File: src/rtl/spi_reg_frontend.sv
// SPI-style serial front end: MOSI frames become register writes, and reads are served on MISO.
// Optional SPI_ADDR_LIMIT_EN adds addr_err and suppresses accesses at addr_ptr >= NUM_REGS.
module spi_reg_frontend #(
    parameter int WORD_W   = 8,
    parameter int ADDR_W   = 7,
    parameter int NUM_REGS = 2**ADDR_W
) (
    input  logic              sclk,
    input  logic              rstn,
    input  logic              csn,
    input  logic              mosi,
    output logic              miso,
    output logic              wr_en,
    output logic [ADDR_W-1:0] wr_addr,
    output logic [WORD_W-1:0] wr_data,
    output logic [ADDR_W-1:0] rd_addr,
    input  logic [WORD_W-1:0] rd_data,
`ifdef SPI_ADDR_LIMIT_EN
    output logic              addr_err,
`endif
    output logic              busy
);

    localparam int CNT_W = (WORD_W > 2) ? $clog2(WORD_W) : 1;
    localparam logic [CNT_W-1:0] LAST_BIT = CNT_W'(WORD_W - 1);
    localparam logic [ADDR_W:0] LIM = (ADDR_W + 1)'(NUM_REGS);
`ifdef SPI_ADDR_LIMIT_EN
    localparam bit RANGE_CHK = 1'b1;
`else
    localparam bit RANGE_CHK = 1'b0;
`endif

    typedef enum logic [1:0] {
        IDLE,
        CMD,
        WRITE,
        READ
    } state_t;

    state_t state, state_nxt;

    logic [CNT_W-1:0]  bit_cnt;
    logic [WORD_W-2:0] rx;
    logic [WORD_W-1:0] tx;
    logic [WORD_W-1:0] word;
    logic [ADDR_W-1:0] addr_ptr;
    logic              last;
    logic              ld_cmd;
    logic              do_wr;
    logic              do_rd;
    logic              oor;

    assign word = {rx, mosi};
    assign last = (bit_cnt == LAST_BIT);
    assign oor  = RANGE_CHK && ({1'b0, addr_ptr} >= LIM);

    assign rd_addr = addr_ptr;
    assign busy    = (state != IDLE);
    assign miso    = csn ? 1'b0 : tx[WORD_W-1];

    always_ff @(posedge sclk or negedge rstn) begin
        if (!rstn) begin
            state <= IDLE;
        end else begin
            state <= state_nxt;
        end
    end

    always_comb begin
        state_nxt = state;
        ld_cmd    = 1'b0;
        do_wr     = 1'b0;
        do_rd     = 1'b0;
        if (csn) begin
            state_nxt = IDLE;
        end else begin
            unique case (state)
                IDLE: begin
                    state_nxt = CMD;
                end
                CMD: begin
                    if (last) begin
                        ld_cmd    = 1'b1;
                        state_nxt = word[WORD_W-1] ? READ : WRITE;
                    end
                end
                WRITE: begin
                    do_wr = last;
                end
                READ: begin
                    do_rd = last;
                end
                default: begin
                    state_nxt = IDLE;
                end
            endcase
        end
    end

    always_ff @(posedge sclk or negedge rstn) begin
        if (!rstn) begin
            bit_cnt  <= '0;
            rx       <= '0;
            tx       <= '0;
            addr_ptr <= '0;
            wr_en    <= 1'b0;
            wr_addr  <= '0;
            wr_data  <= '0;
        end else if (csn) begin
            bit_cnt <= '0;
            rx      <= '0;
            tx      <= '0;
            wr_en   <= 1'b0;
        end else begin
            rx      <= word[WORD_W-2:0];
            bit_cnt <= last ? '0 : bit_cnt + 1'b1;
            wr_en   <= 1'b0;
            tx      <= {tx[WORD_W-2:0], 1'b0};
            if (ld_cmd) begin
                addr_ptr <= word[ADDR_W-1:0];
                tx       <= '0;
            end
            if (do_wr) begin
                addr_ptr <= addr_ptr + 1'b1;
                if (!oor) begin
                    wr_en   <= 1'b1;
                    wr_addr <= addr_ptr;
                    wr_data <= word;
                end
            end
            // rd_data has been settling on rd_addr for a full word
            if (do_rd) begin
                addr_ptr <= addr_ptr + 1'b1;
                tx       <= oor ? '0 : rd_data;
            end
        end
    end

`ifdef SPI_ADDR_LIMIT_EN
    always_ff @(posedge sclk or negedge rstn) begin
        if (!rstn) begin
            addr_err <= 1'b0;
        end else if (csn) begin
            addr_err <= 1'b0;
        end else if ((do_wr || do_rd) && oor) begin
            addr_err <= 1'b1;
        end
    end
`endif

endmodule

File: config.mk
export PLATFORM = asap7
export DESIGN_NAME = spi_reg_frontend
export DESIGN_NICKNAME = d
export VERILOG_FILES = /design/src/rtl/spi_reg_frontend.sv
export SDC_FILE = /design/constraint.sdc
export NUM_CORES = 1
export LEC_CHECK = 0
export BUFFER_PORTS_ARGS = -buffer_cell BUFx2_ASAP7_75t_R
export CAP_MARGIN = 25
export CORE_UTILIZATION = 45
export CORNER = BC
export CTS_CLUSTER_SIZE = 14
export DETAILED_ROUTE_END_ITERATION = 12
export GPL_TIMING_DRIVEN = 1
export PLACE_DENSITY = 0.72
export SLEW_MARGIN = 20
export SYNTH_ARGS = -nofsm -noshare
export SYNTH_HDL_FRONTEND = slang
export SYNTH_SLANG_ARGS = --single-unit
File: constraint.sdc
# times in ps, capacitances in fF
create_clock -name sclk -period 170 [get_ports sclk]
set_clock_uncertainty 5 [all_clocks]
set_input_delay 25.5 -clock sclk [delete_from_list [all_inputs] [get_ports sclk]]
set_output_delay 25.5 -clock sclk [all_outputs]
set_load 5 [all_outputs]
# --- Yosys cells after proc, flatten, opt, wreduce, memory -nomap -nowiden ---
# Cells that the tools add are included.
totals:
  output_inout_bits: 25
  wordCells: 46
  reg_bits: 43
classes:
  n_mux: 23
  eq_ne: 5
  n_reduce_logical: 7
  add_sub_neg: 2
  bitwise_logic: 1
ops:
  columns: ["operator", "count"]
  rows:
  - ["7-bit 2-to-1 mux", 4]
  - ["8-bit 2-to-1 mux", 3]
  - ["1-bit 2-to-1 mux", 11]
  - ["7-bit by 1-bit adder with 7-bit output, second input constant", 1]
  - ["3-bit 2-to-1 mux", 2]
  - ["2-bit AND reduction", 3]
  - ["3-bit nonzero test", 2]
  - ["2-bit == test, second input constant", 2]
  - ["2-bit 2-to-1 mux", 2]
  - ["2-bit one-hot mux with 2 select lines", 1]
  - ["3-bit by 1-bit adder with 3-bit output, second input constant", 1]
  - ["3-bit == test, second input constant", 1]
  - ["3-bit != test, second input constant", 1]
  - ["2-bit by 1-bit == test with 1-bit output, second input constant", 1]
  - ["2-bit zero test", 1]
  - ["2-bit nonzero test", 1]
  - ["1-bit inverter", 1]

# --- Logic depth before layout (Yosys ltp) ---
depth:
  depth_word: 7
  depth_mapped: 6
  depth_no_buf: 5

# --- Worst setup path before layout ---
# No wires, ideal clock.
synth_path:
  path_type: "register to register"
  start: "register bit_cnt[0]"
  end: "register wr_data[0]"
  path_slack_ps: -15.0
  stages_incl_launch_ff: 7
  setup_time_ps: 14.7
  arrival_time_ps: 165.3
  path_cell_list: "DFFASRHQNx1 > OR3x1 > OR4x2 > INVx4 > BUFx12f > AND2x4 > AO21x2"
synth_between:
  elab_chain_cells: 4
synth_rtl:
  columns: ["item", "line_no", "source"]
  rows:
  - ["from (decl)", "42", "logic [CNT_W-1:0] bit_cnt;"]
  - ["from (signal assigned)", "116", "bit_cnt <= last ? '0 : bit_cnt + 1'b1;"]
  - ["3-bit == test", "54", "assign last = (bit_cnt == LAST_BIT);"]
  - ["1-bit 2-to-1 mux", "77", "unique case (state)"]
  - ["1-bit 2-to-1 mux", "74", "if (csn) begin"]
  - ["2-bit AND reduction (no line)", null, null]
  - ["to (signal assigned)", "128", "wr_data <= word;"]
  - ["to (decl)", "15", "output logic [WORD_W-1:0] wr_data,"]
# Every way passes these cells.
# A chain may end at the register's enable or synchronous reset.

# --- Worst setup path after layout ---
layout_path:
  start: "register bit_cnt[2]"
  end: "register wr_addr[0]"
layout_between:
  elab_chain_cells: 4
layout_rtl:
  columns: ["item", "line_no", "source"]
  rows:
  - ["3-bit == test", "54", null]
  - ["1-bit 2-to-1 mux", "77", null]
  - ["1-bit 2-to-1 mux", "74", null]
  - ["2-bit AND reduction (no line)", null, null]
  - ["to (signal assigned)", "127", "wr_addr <= addr_ptr;"]
  - ["to (decl)", "14", "output logic [ADDR_W-1:0] wr_addr,"]
# Every way passes these cells.

==> metrics.txt <==
post-route setup slack=-9.76 ps; Final ANT Viol Nets=0; # DRC=0; Worst Path Arrival=202 ps; status=complete, but fails checks; synth cell count leaders=43 x DFFASRHQNx1, 33 x INVx1, 22 x NAND2x1; Via Count=2118; n_diodes=0; Synth async-reset ratio=between 90% and 100%; Ports=37; largest family of logic cells by synthesized area=simple AND/OR/NAND/NOR gates; slowest stage delay, CP=between 50 and 60 ps; Seq/Total Area, Yosys=a little over half; Synth Instances=195; Post-Route WL=557 um; CTS Buffer Depth=2; area grow syn2layout=37.1%; DR WL/cell=1.47 um; htree depth=2; xor and xnor fraction of the mapped netlist area=0.541%; vias in the first global route=around 2000; Hold Crit Class=primary input to flip-flop; synthesized flop and latch total=43; register area=16.3 sq um; Final Net Count=roughly 330; leakage power=21.5 nW; min Tclk post-route=180 ps; first-pass GRT wire length=888 um; RePlAce Congestion=0.513; Max-Cap Viols=0; Primary FF master, synth=DFFASRHQNx1; maximum fanout along the worst path=8; count of distinct cell types in the synthesized netlist=30; pwr/cell area=14600 nW/um^2; Via density=5.60; fraction of layout cells with a size suffix above 1=43.4%; die area=102 sq um; RSZ-0062 raised after global routing=true; first drt pass iteration count=3; Setup WS pre-CTS=-11.6 ps; total gr overflow=0; CP Class=flip-flop to flip-flop; First DRT Iteration DRCs=19; CTS tree=built; port bufs=36; root buffer cell=BUFx2; fin crit share=106%; filler cell count=342; Gate power share=a little under a fifth; CTS clk-pin slew, worst paths=roughly 29 ps; Peak VDD IR=0.00384 V; Multi-input gate area=11.4 sq um; Avg Inst Size Synth=0.152 sq um; Detailed Place HPWL=398 um; FP Rows=29; relative slew slack=between 70% and 80%; post-synthesis compound-gate area fraction=16.4%; post-synthesis adder-cell area fraction=0%; Mapped Area=about 30 sq um; Die H=roughly 10 um; total power=0.595 mW; Critical Path End Type=flip-flop; Power Internal=between 0.4 and 0.5 mW; startpoint types=flip-flop; count leader, synth=DFFASRHQNx1; Yosys warning count=1; core area=63.0 sq um; Yosys top cell area share=between 50% and 60%; largest net degree at the start of global routing=23; Worst Tran Pin Value=65.6 ps; Slew Viols, Final=0; Worst path slowest cell=DFFASRHQNx1; Reg power frac=45.8%; worst path cell trace=OR3x1, OR4x2, INVx4, BUFx6f, OA21x2; sw frac=32.5%; failing checks=setup timing; Final Hold Violating Endpoints=0; Die X=10.1 um; Fmax=5560 MHz; final setup violation count=28; Synth area leader=DFFASRHQNx1; Synth area leaders=DFFASRHQNx1 55%, NAND2x1 6.5%, OA21x2 5.9%, INVx1 4.9%, NOR2x1 3.8%; Critical Path RT=192 ps; NetSw=0.194 mW; later-pin clock latency in the skew report=between 30 and 40 ps; Clock power frac=36.1%; Starting Density=between 40 and 50%; gr usage total=6.83%; clk sinks=43; simple-gate portion of the synthesized area=18.9%; CTS buffer count=5
worst max-delay path, delay by kind of cell (launching register included):
kind / cells / cell delay (ps)
AND/OR/NAND/NOR: 2 / 63
flip-flops: 1 / 53
buffers and inverters: 2 / 28
AO/OA/AOI/OAI: 1 / 16
stage by stage:
step	util (%)	TNS (ps)	instances	hold WS [ps]	instance area [sq um]
after global routing	64.5	-239	378	0.0995	40.6
after floorplan	-	-67.3	237	3.60	31.5
after global placement	57.9	-140	338	32.1	36.5
after CTS	61.7	-214	364	0.141	38.8
final	64.5	-150	378	1.75	40.6
after detailed placement	57.9	-185	338	32.5	36.5
layer usage:
metal  GRT usage, %  routed length [um]  part of all wire [%]  up-vias
M1                -                   -                     -      830
M2             13.5                 192                    34     1169
M3             15.0                 293                    53      100
M4             3.04                  57                    10       19
M5             1.69                  13                   2.3        0
M6                0                   0                     0        0
M7                0                   0                     0        -
power groups by stage:
stage	combinational (mW)	clock [mW]	sequential [mW]
after floorplan	0.0563	0	0.281
after global placement	0.0859	0	0.281
after detailed placement	0.0866	0	0.282
after CTS	0.0958	0.217	0.273
after global routing	0.113	0.228	0.273
final	0.108	0.215	0.272
cells in the final DEF (no fill, tap or decap), drive strengths merged:
cell type  count
BUF           90
DFFASRHQN     43
TIEHI         43
INV           36
NAND2         22
OA21          17
NOR2          13
AO21          13
AOI21          7
AND2           7
OR3            4
OR2            4
AO32           4
AND4           3
OR4            2
AND3           2
AO221          2
OA211          2
OR5            2
XOR2           1
NOR3           1
AOI211         1
NAND3          1
timing repair:
item,in CTS,in global routing
setup buffers,5,10
gates cloned,1,0
gates resized for setup,6,14
hold endpoints to repair,31,9
setup endpoints to repair,26,37
hold buffers,12,4
pin swaps,11,12
cell families after synthesis:
logic type	count (synthesis)
AO/OA/AOI/OAI	46
other	1
AND/OR/NAND/NOR	60
flip-flops	43
buffers and inverters	44
XOR/XNOR	1
cell type report:
type | instances | share of cell area, %
multi-input cells | 108 | 27.9
inverters | 35 | 4.02
well taps | 58 | 4.16
clock inverters | 1 | 0.215
repair buffers | 83 | 17.3
tie cells | 43 | 4.63
clock buffers | 7 | 1.65
flip-flops and latches | 43 | 40.1
path summary, 6_finish.rpt:
path,start,end,slack (ps),cells after the start
max reg2reg,bit_cnt[2],wr_addr[0],-10,5
min reg2reg,rx[1],rx[2],36,1
min,rd_data[7],tx[7],2,4
max,bit_cnt[2],wr_addr[0],-10,5
max in group asynchronous,rstn,bit_cnt[1],118,4
min in group asynchronous,rstn,state[1],11,4
sequential cells by signal, summed over array words and instances (netlist names):
name     cells
wr_addr      7
wr_data      8
state        2
tx           8
rx           7
wr_en        1
bit_cnt      3
rd_addr      7
Power figures use the tool's default switching activity.
